<file path="src/rtl/sad_min_pkg.sv">
// Shared defaults and helpers for the SAD minimum search: parameter defaults,
// a constant clog2 and the index-to-motion-vector offset.
package sad_min_pkg;

  localparam int SAD_W_DEF  = 14;
  localparam int N_ROWS_DEF = 16;
  localparam int N_COLS_DEF = 16;

  function automatic int clog2(input int value);
    int r;
    r = 0;
    for (int i = 0; i < 31; i++) begin
      if ((1 << i) < value) r = i + 1;
    end
    return r;
  endfunction

  // Candidate index to signed offset; callers truncate to their mv width.
  function automatic int mv_offset(input int index, input int n);
    return index - n / 2;
  endfunction

endpackage

</file>
<file path="src/rtl/sad_min_tree.sv">
// Pipelined min-reduction over N SAD lanes with one registered level per halving;
// a valid/tag sideband travels alongside so the winner leaves with its beat tags.
module sad_min_tree
  import sad_min_pkg::*;
#(
  parameter int N     = N_ROWS_DEF,
  parameter int SAD_W = SAD_W_DEF,
  parameter int TAG_W = 1,
  parameter int IDX_W = clog2(N)
) (
  input  logic               clk,
  input  logic               rst,
  input  logic               flush,
  input  logic               in_valid,
  input  logic [N*SAD_W-1:0] in_sad,
  input  logic [TAG_W-1:0]   in_tag,
  output logic               out_valid,
  output logic [SAD_W-1:0]   out_sad,
  output logic [IDX_W-1:0]   out_idx,
  output logic [TAG_W-1:0]   out_tag,
  output logic               busy
);
  localparam int LV = IDX_W;

  logic [SAD_W-1:0] leaf_sad     [N];
  logic [SAD_W-1:0] heap_sad     [2:2*N-1];
  logic [IDX_W-1:0] heap_idx     [2:2*N-1];
  logic [SAD_W-1:0] node_sad_reg [1:N-1];
  logic [IDX_W-1:0] node_idx_reg [1:N-1];
  logic [LV-1:0]    vld_reg;
  logic [TAG_W-1:0] tag_reg      [LV];

  generate
    for (genvar gi = 0; gi < N; gi++) begin : g_leaf
      assign leaf_sad[gi] = in_sad[gi*SAD_W +: SAD_W];
    end
  endgenerate

  // Heap layout: node k reduces children 2k (lower lanes) and 2k+1 (upper lanes);
  // leaves sit at N..2N-1, so the root at 1 settles after LV registered levels.
  always_comb begin
    for (int j = 2; j < N; j++) begin
      heap_sad[j] = node_sad_reg[j];
      heap_idx[j] = node_idx_reg[j];
    end
    for (int r = 0; r < N; r++) begin
      heap_sad[N + r] = leaf_sad[r];
      heap_idx[N + r] = IDX_W'(r);
    end
  end

  always_ff @(posedge clk) begin
    // Strict less-than keeps the lower lane; ties go to the upper lane.
    for (int k = 1; k < N; k++) begin
      if (heap_sad[2*k] < heap_sad[2*k+1]) begin
        node_sad_reg[k] <= heap_sad[2*k];
        node_idx_reg[k] <= heap_idx[2*k];
      end else begin
        node_sad_reg[k] <= heap_sad[2*k+1];
        node_idx_reg[k] <= heap_idx[2*k+1];
      end
    end
    tag_reg[0] <= in_tag;
    for (int i = 1; i < LV; i++) tag_reg[i] <= tag_reg[i-1];
    if (rst || flush) vld_reg <= '0;
    else              vld_reg <= LV'({vld_reg, in_valid});
  end

  assign out_valid = vld_reg[LV-1];
  assign out_sad   = node_sad_reg[1];
  assign out_idx   = node_idx_reg[1];
  assign out_tag   = tag_reg[LV-1];
  assign busy      = |vld_reg;

endmodule

</file>
<file path="src/rtl/sad_min_search.sv">
// Full-search SAD minimum finder: reduces each column through the compare tree,
// keeps a running minimum across the block and hands out (mv_x, mv_y, min_sad).
module sad_min_search
  import sad_min_pkg::*;
#(
  parameter int SAD_W  = SAD_W_DEF,
  parameter int N_ROWS = N_ROWS_DEF,
  parameter int N_COLS = N_COLS_DEF,
  parameter int MVX_W  = clog2(N_COLS),
  parameter int MVY_W  = clog2(N_ROWS)
) (
  input  logic                    clk,
  input  logic                    rst,
  input  logic                    sad_valid,
  input  logic [N_ROWS*SAD_W-1:0] sad_in,
  input  logic                    abort,
  input  logic                    res_ready,
  output logic                    res_valid,
  output logic [MVX_W-1:0]        res_mv_x,
  output logic [MVY_W-1:0]        res_mv_y,
  output logic [SAD_W-1:0]        res_min_sad,
  output logic                    busy,
  output logic                    overflow
);
  localparam int TAG_W = MVX_W + 1;

  logic [MVX_W-1:0] col_reg;
  logic             accept;
  logic             col_last;
  logic             t_valid, t_busy, t_last, t_fire, take_tree, res_load;
  logic [SAD_W-1:0] t_sad;
  logic [MVY_W-1:0] t_row;
  logic [TAG_W-1:0] t_tag;
  logic [MVX_W-1:0] t_col;

  logic             acc_valid_reg;
  logic [SAD_W-1:0] acc_sad_reg;
  logic [MVY_W-1:0] acc_row_reg;
  logic [MVX_W-1:0] acc_col_reg;
  logic [SAD_W-1:0] best_sad;
  logic [MVY_W-1:0] best_row;
  logic [MVX_W-1:0] best_col;

  logic             res_valid_reg, overflow_reg;
  logic [MVX_W-1:0] res_mv_x_reg;
  logic [MVY_W-1:0] res_mv_y_reg;
  logic [SAD_W-1:0] res_sad_reg;

  // abort wins over a coincident beat, so that beat never enters the tree.
  assign accept   = sad_valid && !abort;
  assign col_last = (col_reg == MVX_W'(N_COLS - 1));

  always_ff @(posedge clk) begin
    if (rst || abort) col_reg <= '0;
    else if (accept)  col_reg <= col_reg + MVX_W'(1);
  end

  sad_min_tree #(
    .N     (N_ROWS),
    .SAD_W (SAD_W),
    .TAG_W (TAG_W),
    .IDX_W (MVY_W)
  ) u_tree (
    .clk       (clk),
    .rst       (rst),
    .flush     (abort),
    .in_valid  (accept),
    .in_sad    (sad_in),
    .in_tag    ({col_reg, col_last}),
    .out_valid (t_valid),
    .out_sad   (t_sad),
    .out_idx   (t_row),
    .out_tag   (t_tag),
    .busy      (t_busy)
  );

  assign t_col  = t_tag[TAG_W-1:1];
  assign t_last = t_tag[0];
  assign t_fire = t_valid && !abort;

  // Column 0 always loads so an all-ones SAD is still a legal minimum.
  assign take_tree = (t_col == '0) || (t_sad < acc_sad_reg);
  assign best_sad  = take_tree ? t_sad : acc_sad_reg;
  assign best_row  = take_tree ? t_row : acc_row_reg;
  assign best_col  = take_tree ? t_col : acc_col_reg;
  assign res_load  = t_fire && t_last;

  always_ff @(posedge clk) begin
    if (rst || abort) begin
      acc_valid_reg <= 1'b0;
      acc_sad_reg   <= '0;
      acc_row_reg   <= '0;
      acc_col_reg   <= '0;
    end else if (t_fire) begin
      acc_valid_reg <= !t_last;
      acc_sad_reg   <= best_sad;
      acc_row_reg   <= best_row;
      acc_col_reg   <= best_col;
    end
  end

  always_ff @(posedge clk) begin
    if (rst) begin
      res_valid_reg <= 1'b0;
      res_mv_x_reg  <= '0;
      res_mv_y_reg  <= '0;
      res_sad_reg   <= '0;
      overflow_reg  <= 1'b0;
    end else if (res_load) begin
      if (res_valid_reg && !res_ready) begin
        overflow_reg <= 1'b1;
      end else begin
        res_valid_reg <= 1'b1;
        res_mv_x_reg  <= MVX_W'(mv_offset(int'(best_col), N_COLS));
        res_mv_y_reg  <= MVY_W'(mv_offset(int'(best_row), N_ROWS));
        res_sad_reg   <= best_sad;
      end
    end else if (res_valid_reg && res_ready) begin
      res_valid_reg <= 1'b0;
      res_mv_x_reg  <= '0;
      res_mv_y_reg  <= '0;
      res_sad_reg   <= '0;
    end
  end

  assign res_valid   = res_valid_reg;
  assign res_mv_x    = res_mv_x_reg;
  assign res_mv_y    = res_mv_y_reg;
  assign res_min_sad = res_sad_reg;
  assign overflow    = overflow_reg;
  assign busy        = (col_reg != '0) || t_busy || acc_valid_reg;

endmodule

</file>
<file path="config.mk">
export PLATFORM = asap7
export DESIGN_NAME = sad_min_search
export DESIGN_NICKNAME = d
export VERILOG_FILES = /design/src/rtl/sad_min_pkg.sv /design/src/rtl/sad_min_tree.sv /design/src/rtl/sad_min_search.sv
export SDC_FILE = /design/constraint.sdc
export NUM_CORES = 1
export LEC_CHECK = 0
export ABC_AREA = 1
export ABC_CLOCK_PERIOD_IN_PS = 401
export BUFFER_PORTS_ARGS = -buffer_cell BUFx2_ASAP7_75t_R
export CORE_ASPECT_RATIO = 1.1
export CORE_MARGIN = 2
export CORE_UTILIZATION = 25
export CORNER = TC
export DETAILED_ROUTE_END_ITERATION = 8
export GPL_TIMING_DRIVEN = 1
export HOLD_SLACK_MARGIN = 15.0
export SLEW_MARGIN = 10
export SYNTH_ARGS = -nofsm -noshare
export SYNTH_HDL_FRONTEND = slang
export SYNTH_SLANG_ARGS = --single-unit
</file>
<file path="constraint.sdc">
# times in ps, capacitances in fF
create_clock -name clk -period 401 [get_ports clk]
set_clock_uncertainty 10 [all_clocks]
set_input_delay 80.2 -clock clk [delete_from_list [all_inputs] [get_ports clk]]
set_output_delay 80.2 -clock clk [all_outputs]
set_load 5 [all_outputs]
</file>
==> flow_summary.yaml, run 1 <==
drt:
  drt_iter0_drc: 239
  routed_wl_mm: 5.801
  num_vias: 19020
  drt-wirelength-per-cell_um: 1.808
  wl_m3_mm: 2.863
  drc: 0
  m2_length_mm: 2.294
  viasPerCell: 5.926
  antenna_left: 0
  drt-pass1-iter-count: 5
  m4_length_um: 319
timing:
  rsz0062_at_grt: "false"
  layout_min_cycle_time_ps: 361.7
  fin_crit_sh_pct: 90.21
  setup_tns_ps: 0
  report.final.hold_viol_count: 0
  setup_violations: 0
  slew_headroom_pct: 47.56
  clock.fmax_ghz: 2.764
  maxSlewViolCount: 0
  worst_pin_slew_ps: 167.8
layout:
  drive_gt1_share_pct: 37.01
  final_nets: 3106
  largest_reg_flops: 210
  layoutNonFillerInstCount: 3209
  multiInputGateArea_sq_um: 157.8
  num_antenna_cells: 0
  areaGrowthSynthToFinish_pct: 22.97
  fillCellCount: 4992
  regArea_sq_um: 90.69
synth:
  synth_seq_area_share_pct: 33.12
  syn_inst: 2233
  yosys_warnings: 3
  ys_ff_latch: 311
  async_flop_share_pct: 0
  synth_cell_types: 43
  synth_nets: 2462
  avgSynthCellArea_sq_um: 0.1226
  netlist_area_sq_um: 273.9
  synth_flop_cell: "DFFHQNx1"
pwr:
  clockPowerShare_pct: 21.4
  total_power_mw: 3.650
  peakVddDrop_v: 0.004444
  seq_power_share_pct: 38.5
  p_leak_nw: 264.1
  p_sw_mw: 1.337
  intPower_mw: 2.313
  powerDensity_nw_per_um2: 10840
  switching_share_pct: 36.63
  p_comb_share_pct: 40.0
grt:
  grt_overflow: 0
  grt_usage_pct: 5.033
  top_usage_layer: "M2"
  use_m2_pct: 10.80
  grt_pass1_wl_mm: 9.263
  grt_use_m3_pct: 10.67
  first_global_vias: 18820
  grt_util_m4_pct: 1.253
  grt_max_degree: 25
clocking:
  clkLatencyLatePin_ps: 96
  cts.repair.resized: 0
  postCtsHoldBufs: 399
  clk_pin_slew_ps: 16
  cts_tree: "built"
  clock_path_buffers: 3
  clockRootBuffer: "BUFx8"
  postCtsSetupBuffers: 0
  ctsHtreeMaxLevel: 1
  cts.sinks: 311
  cts_buffers: 21
critical_path:
  reg2reg_slack_ps: 49
  arrival_ps: 272
  crit_chain: "INVx1 -> OR4x1 -> OR5x1 -> BUFx2"
  slowest_delay_ps: 55
  crit_path_max_fanout: 2
  rr_startpoint: "u_tree.node_sad_reg[0][27]"
  end_kind: "primary output"
  crit_start: "u_tree.vld_reg[3]"
  critical_path.startpoint_type: "flop"
  cp.required_ps: 311
  criticalPathCategory: "reg2out"
  slowest_stage: "DFFHQNx1"
placed_design:
  io_buffers: 253
  place_congestion: 0.5492
  dp.cells: 2773
  dp_hpwl_mm: 4.689
hold_path:
  min_path_type: "in2reg"
  min_from: "sad_in[176]"
run:
  maxCapViolations: 0
floorplanning:
  io_pins: 254
  die_w_um: 35.56
  start_util_pct: 25.37
  dieArea_sq_um: 1376
  placementRows: 127
  core-area_sq_um: 1080
  die_h_um: 38.71
outcome:
  status: "finished, final reports clean"
final timing paths:
path / end / cells past startpoint
hold reg to reg: u_tree.tag_reg[3][1] / 1
setup reg to reg: res_min_sad[6] / 9
setup / recovery: busy / 4
hold / removal: u_tree.node_sad_reg[0][204] / 4
kinds of logic (layout without fill, tap and decap cells):
kind of cell / after synthesis / after routing / share of synthesized area, %
XOR/XNOR: 88 / 88 / 5.164
AO/OA/AOI/OAI: 554 / 554 / 23.19
flip-flops: 311 / 311 / 33.12
buffers and inverters: 485 / 1143 / 9.258
adder cells (fa/ha/maj): 51 / 51 / 2.444
AND/OR/NAND/NOR: 744 / 744 / 26.83
layer usage:
layer / part of all wire (%) / vias up
M7: 0 / -
M6: 0 / 0
M5: 5.6 / 0
M4: 5.5 / 198
M3: 49 / 551
M2: 40 / 9958
M1: - / 8309
power groups by stage:
stage          clock network [mW]  logic [mW]  registers [mW]
2_1_floorplan                   0        1.25            1.40
3_3_place_gp                    0        1.37            1.44
3_5_place_dp                    0        1.38            1.44
4_1_cts                     0.798        1.47            1.41
5_1_grt                     0.825        1.55            1.42
6_report                    0.782        1.46            1.41
worst max-delay path: cells and delay by family (launching register included):
family                 cells  cell delay (ps)
buffers and inverters      2               43
DFF                        1               55
and+or+nand+nor            2               80
area by class of cell:
type / instances / area share [%]
Clock buffer: 33 / 2.459
Inverter: 412 / 5.442
Timing Repair Buffer: 694 / 15.33
Sequential cell: 311 / 26.93
Clock inverter: 4 / 0.2295
Tap cell: 318 / 2.753
Multi-Input combinational cell: 1437 / 46.86
metrics by stage:
step | util [%] | worst slack [ps] | area (sq um) | hold WS, ps
after floorplan | - | 75.64 | 273.9 | 32.40
after global placement | 27.66 | 48.77 | 298.6 | 32.53
after detailed placement | 27.66 | 49.56 | 298.6 | 32.78
after CTS | 31.20 | 30.01 | 336.8 | 15.15
after global routing | 31.20 | 24.81 | 336.8 | 15.60
final | 31.20 | 39.26 | 336.8 | 21.79
placed cells by master, fill, tap and decap left out, types with 12 or more instances in the layout:
| master | count |
|---|---|
| MAJx2 | 51 |
| NAND2x2 | 20 |
| INVx1 | 397 |
| OR2x2 | 25 |
| AO21x1 | 84 |
| NAND3x1 | 39 |
| BUFx16f | 18 |
| XOR2x2 | 31 |
| BUFx2 | 654 |
| AND2x2 | 53 |
| DFFHQNx1 | 311 |
| XNOR2x2 | 55 |
| NOR2x2 | 58 |
| BUFx3 | 35 |
| AOI21x1 | 224 |
| NAND2x1 | 193 |
| INVx2 | 12 |
| OA21x2 | 24 |
| NOR2x1 | 266 |
| OAI21x1 | 174 |
| AND3x1 | 44 |
| OR3x1 | 26 |
cell usage after synthesis (31+ instances only):
master	n	share of area [%]
AND2x2	53	1.7
AND3x1	44	1.4
AO21x1	84	2.7
AOI21x1	224	9.5
BUFx2	44	1.2
DFFHQNx1	311	33
INVx1	397	6.3
MAJx2	51	2.4
NAND2x1	193	6.2
NAND3x1	39	2.3
NOR2x1	266	8.5
NOR2x2	58	3.1
OAI21x1	174	7.4
XNOR2x2	55	3.2
XOR2x2	31	1.8
(Power assumes the default switching activity.)
==> run 2: changes to the inputs <==
--- a/config.mk
+++ b/config.mk
@@ -7,7 +7,7 @@
 export LEC_CHECK = 0
 export ABC_AREA = 1
 export ABC_CLOCK_PERIOD_IN_PS = 401
-export BUFFER_PORTS_ARGS = -buffer_cell BUFx2_ASAP7_75t_R
+export BUFFER_PORTS_ARGS = -buffer_cell BUFx4_ASAP7_75t_R
 export CORE_ASPECT_RATIO = 1.1
 export CORE_MARGIN = 2
 export CORE_UTILIZATION = 25
@@ -15,6 +15,7 @@
 export DETAILED_ROUTE_END_ITERATION = 8
 export GPL_TIMING_DRIVEN = 1
 export HOLD_SLACK_MARGIN = 15.0
+export PLACE_DENSITY = 0.45
 export SLEW_MARGIN = 10
 export SYNTH_ARGS = -nofsm -noshare
 export SYNTH_HDL_FRONTEND = slang
==> flow_summary.yaml, run 2 (synthesis results as in run 1) <==
outcome:
  status: "finished, final reports clean"
timing:
  maxSlewViolCount: 0
  report.final.hold_viol_count: 0
  setup_tns_ps: 0
  setup_violations: 0
  slew_headroom_pct: 62.67
  rsz0062_at_grt: "false"
  layout_min_cycle_time_ps: 367.8
  worst_pin_slew_ps: 119.5
  clock.fmax_ghz: 2.719
  fin_crit_sh_pct: 91.71
grt:
  grt_util_m4_pct: 1.239
  grt_use_m3_pct: 11.07
  first_global_vias: 19050
  use_m2_pct: 11.28
  grt_max_degree: 25
  top_usage_layer: "M2"
  grt_usage_pct: 5.174
  grt_pass1_wl_mm: 9.514
  grt_overflow: 0
placed_design:
  io_buffers: 253
  dp_hpwl_mm: 4.944
  place_congestion: 0.5377
drt:
  drt-pass1-iter-count: 4
  viasPerCell: 5.995
  drt_iter0_drc: 195
  drc: 0
  routed_wl_mm: 5.922
  num_vias: 18550
  antenna_left: 0
  drt-wirelength-per-cell_um: 1.914
pwr:
  powerDensity_nw_per_um2: 10760
  intPower_mw: 2.269
  p_leak_nw: 268.7
  total_power_mw: 3.602
  clockPowerShare_pct: 20.3
  seq_power_share_pct: 39.1
  p_comb_share_pct: 40.5
  peakVddDrop_v: 0.004141
  p_sw_mw: 1.333
  switching_share_pct: 37.00
clocking:
  postCtsSetupBuffers: 0
  clockRootBuffer: "BUFx8"
  postCtsHoldBufs: 283
  clkLatencyLatePin_ps: 97
  cts.repair.resized: 0
  cts.sinks: 311
  ctsHtreeMaxLevel: 1
  cts_buffers: 21
  cts_tree: "built"
  clock_path_buffers: 3
  clk_pin_slew_ps: 18
critical_path:
  criticalPathCategory: "reg2out"
  critical_path.startpoint_type: "flop"
  r2r-end: "u_tree.node_sad_reg[0][101]"
  crit_path_max_fanout: 5
  arrival_ps: 278
  crit_start: "col_reg[2]"
  reg2reg_depth: 11
  end_kind: "primary output"
  cp.required_ps: 311
  reg2reg_slack_ps: 53
  rr_startpoint: "u_tree.node_sad_reg[0][217]"
  critPathCapture: "busy"
floorplanning:
  start_util_pct: 25.37
  placementRows: 127
  dieArea_sq_um: 1376
  die_h_um: 38.71
  io_pins: 254
  die_w_um: 35.56
  core-area_sq_um: 1080
run:
  maxCapViolations: 0
layout:
  largest_reg_flops: 210
  final_common_cell: "INVx1"
  mostFrequentLayoutCells: "INVx1 (397), DFFHQNx1 (311), BUFx2 (285), NOR2x1 (266), BUFx4 (253)"
  final_nets: 2992
  num_antenna_cells: 0
  areaGrowthSynthToFinish_pct: 22.28
  drive_gt1_share_pct: 34.40
  fin_util_pct: 31.02
hold_path:
  min_path_type: "in2reg"
  min_from: "sad_in[55]"
-- run 2: changes by cell type in the layout (fill, tap and decap cells not counted) --
| cell | change |
|---|---|
| BUFx10 | -2 |
| BUFx3 | +5 |
| INVx6 | +1 |
| INVx3 | +3 |
| BUFx4 | +253 |
| CKINVDCx5p33 | +1 |
| BUFx6f | -3 |
| INVx8 | -1 |
| CKINVDCx11 | -1 |
| BUFx4f | -1 |
| BUFx24 | -1 |
| BUFx2 | -369 |
-- run 2: stage by stage --
| step | instance area, sq um | cells | hold WS, ps | setup slack [ps] |
|---|---|---|---|---|
| final | 334.9 | 3094 | 21.87 | 33.24 |
| after global routing | 334.9 | 3094 | 15.19 | 14.81 |
| after CTS | 334.9 | 3094 | 15.00 | 21.50 |
| after detailed placement | 306.0 | 2775 | 32.67 | 42.39 |
| after global placement | 306.0 | 2775 | 32.58 | 45.18 |
| after floorplan | 273.9 | 2233 | 32.40 | 75.64 |
-- run 2: metal layers --
metal | wire length, um | up-vias
M2 | 2403 | 9785
M1 | - | 8080
M4 | 274 | 201
M6 | 0 | 0
M7 | 0 | -
M3 | 2951 | 481
M5 | 293 | 2
-- run 2: worst min-delay path by stage --
stage	slack (ps)	cells past startpoint	end
after CTS	15	4	u_tree.node_sad_reg[0][129]
after global placement	33	1	u_tree.tag_reg[2][0]
after detailed placement	33	1	u_tree.tag_reg[1][0]
final	22	3	u_tree.node_sad_reg[0][139]
after floorplan	32	1	u_tree.tag_reg[1][0]
after global routing	15	3	u_tree.node_sad_reg[0][139]
-- run 2: cell type report --
class                      instances  area (sq um)
multi-input combinational       1437         157.8
inverter                         412         18.33
timing repair buffer             580         50.53
clock inverter                     7        0.9040
fill                            5021         744.7
clock buffer                      29         7.319
tap                              318         9.273
sequential                       311         90.69
-- run 2: power groups by stage --
stage / clock [mW] / sequential [mW] / combinational [mW]
floorplan: 0 / 1.40 / 1.25
finish: 0.733 / 1.41 / 1.46
CTS: 0.755 / 1.42 / 1.48
global placement: 0 / 1.45 / 1.39
detailed placement: 0 / 1.45 / 1.40
global route: 0.784 / 1.43 / 1.55
-- run 2: critical path: stages, from the launching register on --
cell      delay, ps
DFFHQNx1         50
INVx1            20
OR4x1            36
OR5x1            43
BUFx4            33
==> run 3: changes to the inputs <==
--- a/config.mk
+++ b/config.mk
@@ -5,7 +5,6 @@
 export SDC_FILE = /design/constraint.sdc
 export NUM_CORES = 1
 export LEC_CHECK = 0
-export ABC_AREA = 1
 export ABC_CLOCK_PERIOD_IN_PS = 401
 export BUFFER_PORTS_ARGS = -buffer_cell BUFx4_ASAP7_75t_R
 export CORE_ASPECT_RATIO = 1.1
==> flow_summary.yaml, run 3 <==
outcome:
  status: "finished, final reports clean"
timing:
  setup_violations: 0
  worst_pin_slew_ps: 212.1
  rsz0062_at_grt: "false"
  setup_tns_ps: 0
  slew_headroom_pct: 33.71
  clock.fmax_ghz: 2.776
  report.final.hold_viol_count: 0
  layout_min_cycle_time_ps: 360.2
  fin_crit_sh_pct: 89.83
  maxSlewViolCount: 0
clocking:
  cts.sinks: 311
  cts_buffers: 20
  clockRootBuffer: "BUFx8"
  clk_pin_slew_ps: 15
  clkLatencyLatePin_ps: 94
  postCtsSetupBuffers: 0
  clock_path_buffers: 3
  ctsHtreeMaxLevel: 1
  cts_tree: "built"
critical_path:
  critical_path.startpoint_type: "flop"
  arrival_ps: 427
  path_delay_family: "simple AND/OR/NAND/NOR gates"
  slowest_stage: "DFFHQNx1"
  critPathBufInv: 1
  crit_path_max_fanout: 13
  slowest_delay_ps: 77
  criticalPathCategory: "reg2reg"
  crit_chain: "AND2x2 -> OA222x2 -> AND4x1 -> OA21x2 -> OA21x2 -> BUFx3 -> AND4x1 -> OR3x1"
  end_kind: "flop"
  cp.required_ps: 468
drt:
  drt-pass1-iter-count: 4
  drt-wirelength-per-cell_um: 2.184
  drt_iter0_drc: 339
  drc: 0
  viasPerCell: 6.559
  antenna_left: 0
  num_vias: 16780
  routed_wl_mm: 5.586
  wl_m3_mm: 2.562
  m4_length_um: 349
  m2_length_mm: 2.423
layout:
  num_antenna_cells: 0
  fillCellCount: 4360
  largest_reg_flops: 210
  final_nets: 2472
  final_common_cell: "INVx1"
  regArea_sq_um: 90.69
  areaGrowthSynthToFinish_pct: 21.35
  mostFrequentLayoutCells: "INVx1 (382), DFFHQNx1 (311), BUFx4 (253), BUFx2 (154), AO21x1 (147)"
  multiInputGateArea_sq_um: 130.2
  fin_util_pct: 30.70
  drive_gt1_share_pct: 43.82
synth:
  ys_top_cells_by_count: "INVx1 (382), DFFHQNx1 (311), AO21x1 (147), OA21x2 (120), AND2x2 (119)"
  synth_flop_cell: "DFFHQNx1"
  synth_nets: 2075
  syn_inst: 1846
  netlist_area_sq_um: 243.5
  yosys_warnings: 3
  ys_ff_latch: 311
  synth_area_leaders: "DFFHQNx1 (37%), AO211x2 (7.4%), INVx1 (6.9%)"
  synth_cell_types: 43
  synth_seq_area_share_pct: 37.25
  yosysTopAreaCellShare_pct: 37.25
  avgSynthCellArea_sq_um: 0.1319
  async_flop_share_pct: 0
  synth.largest_area_cell: "DFFHQNx1"
  yosysMostFrequentCell: "INVx1"
grt:
  grt_max_degree: 24
  grt_overflow: 0
  grt_pass1_wl_mm: 8.669
  grt_usage_pct: 5.252
  first_global_vias: 16540
placed_design:
  place_congestion: 0.5431
  io_buffers: 253
  dp_hpwl_mm: 4.624
pwr:
  p_sw_mw: 1.095
  clockPowerShare_pct: 21.3
  switching_share_pct: 31.70
  p_comb_share_pct: 38.0
  intPower_mw: 2.360
  peakVddDrop_v: 0.005699
  seq_power_share_pct: 40.7
  powerDensity_nw_per_um2: 11690
  p_leak_nw: 239.7
floorplanning:
  die_h_um: 36.73
  io_pins: 254
  dieArea_sq_um: 1240
  die_w_um: 33.75
  start_util_pct: 25.30
  core-area_sq_um: 962.3
  placementRows: 120
run:
  maxCapViolations: 0
hold_path:
  min_path_type: "in2reg"
==> run 3: repair_timing <==
action,in CTS,in global routing
resized for setup,0,0
hold buffers,147,3
endpoints found under the hold margin,117,3
==> run 3: metrics by stage <==
step	instances	setup WS (ps)	cell area, sq um	power [mW]	hold WS, ps
detailed placement	2372	13.01	276.1	2.737	32.92
global route	2558	28.25	295.4	3.593	15.79
CTS	2555	39.34	295.2	3.495	15.00
global placement	2372	16.64	276.1	2.727	32.99
finish	2558	40.80	295.4	3.455	22.50
floorplan	1846	54.23	243.5	2.515	32.40
==> run 3: cells by family after synthesis <==
| kind of cell | after synthesis | synth area share (%) |
|---|---|---|
| compound gates | 610 | 33.31 |
| buf+inv | 454 | 9.258 |
| simple gates | 360 | 13.25 |
| flops | 311 | 37.25 |
| xor+xnor | 80 | 5.270 |
| fa+ha+maj | 31 | 1.671 |
==> run 3: path summary, 6_finish.rpt <==
kind | end | from | slack [ps] | cells after the start
worst max-delay path | res_mv_y[3] | u_tree.node_sad_reg[0][23] | 41 | 8
worst min-delay path | u_tree.node_sad_reg[0][203] | sad_in[189] | 22 | 3
worst max register to register | res_mv_y[3] | u_tree.node_sad_reg[0][23] | 41 | 8
worst min register to register | u_tree.tag_reg[3][0] | u_tree.tag_reg[2][0] | 26 | 1
==> run 3: power by group through the flow <==
stage | Combinational [mW] | Sequential (mW) | Clock (mW)
2_1_floorplan | 1.12 | 1.40 | 0
3_3_place_gp | 1.28 | 1.44 | 0
3_5_place_dp | 1.30 | 1.44 | 0
4_1_cts | 1.33 | 1.41 | 0.757
5_1_grt | 1.39 | 1.42 | 0.784
6_report | 1.31 | 1.41 | 0.735
==> run 3: routing by layer <==
metal  share of wire [%]  up-vias  track usage, %
M1                     -     7090               -
M2                    43     8917           12.18
M3                    46      604           10.38
M4                   6.2      168           1.552
M5                   4.5        0           1.432
M6                     0        0               0
M7                     0        -               0
==> run 3: worst min-delay path, stage by stage <==
cell	delay (ps)
BUFx4	24
OA21x2	17
AO21x1	17
==> run 3: layout make-up <==
type	count	area share (%)
clock buffer	28	2.517
clock inverter	8	0.3208
inverter	387	5.759
multi-input combinational	1081	44.08
sequential	311	30.69
tap	301	2.971
timing repair buffer	442	13.65
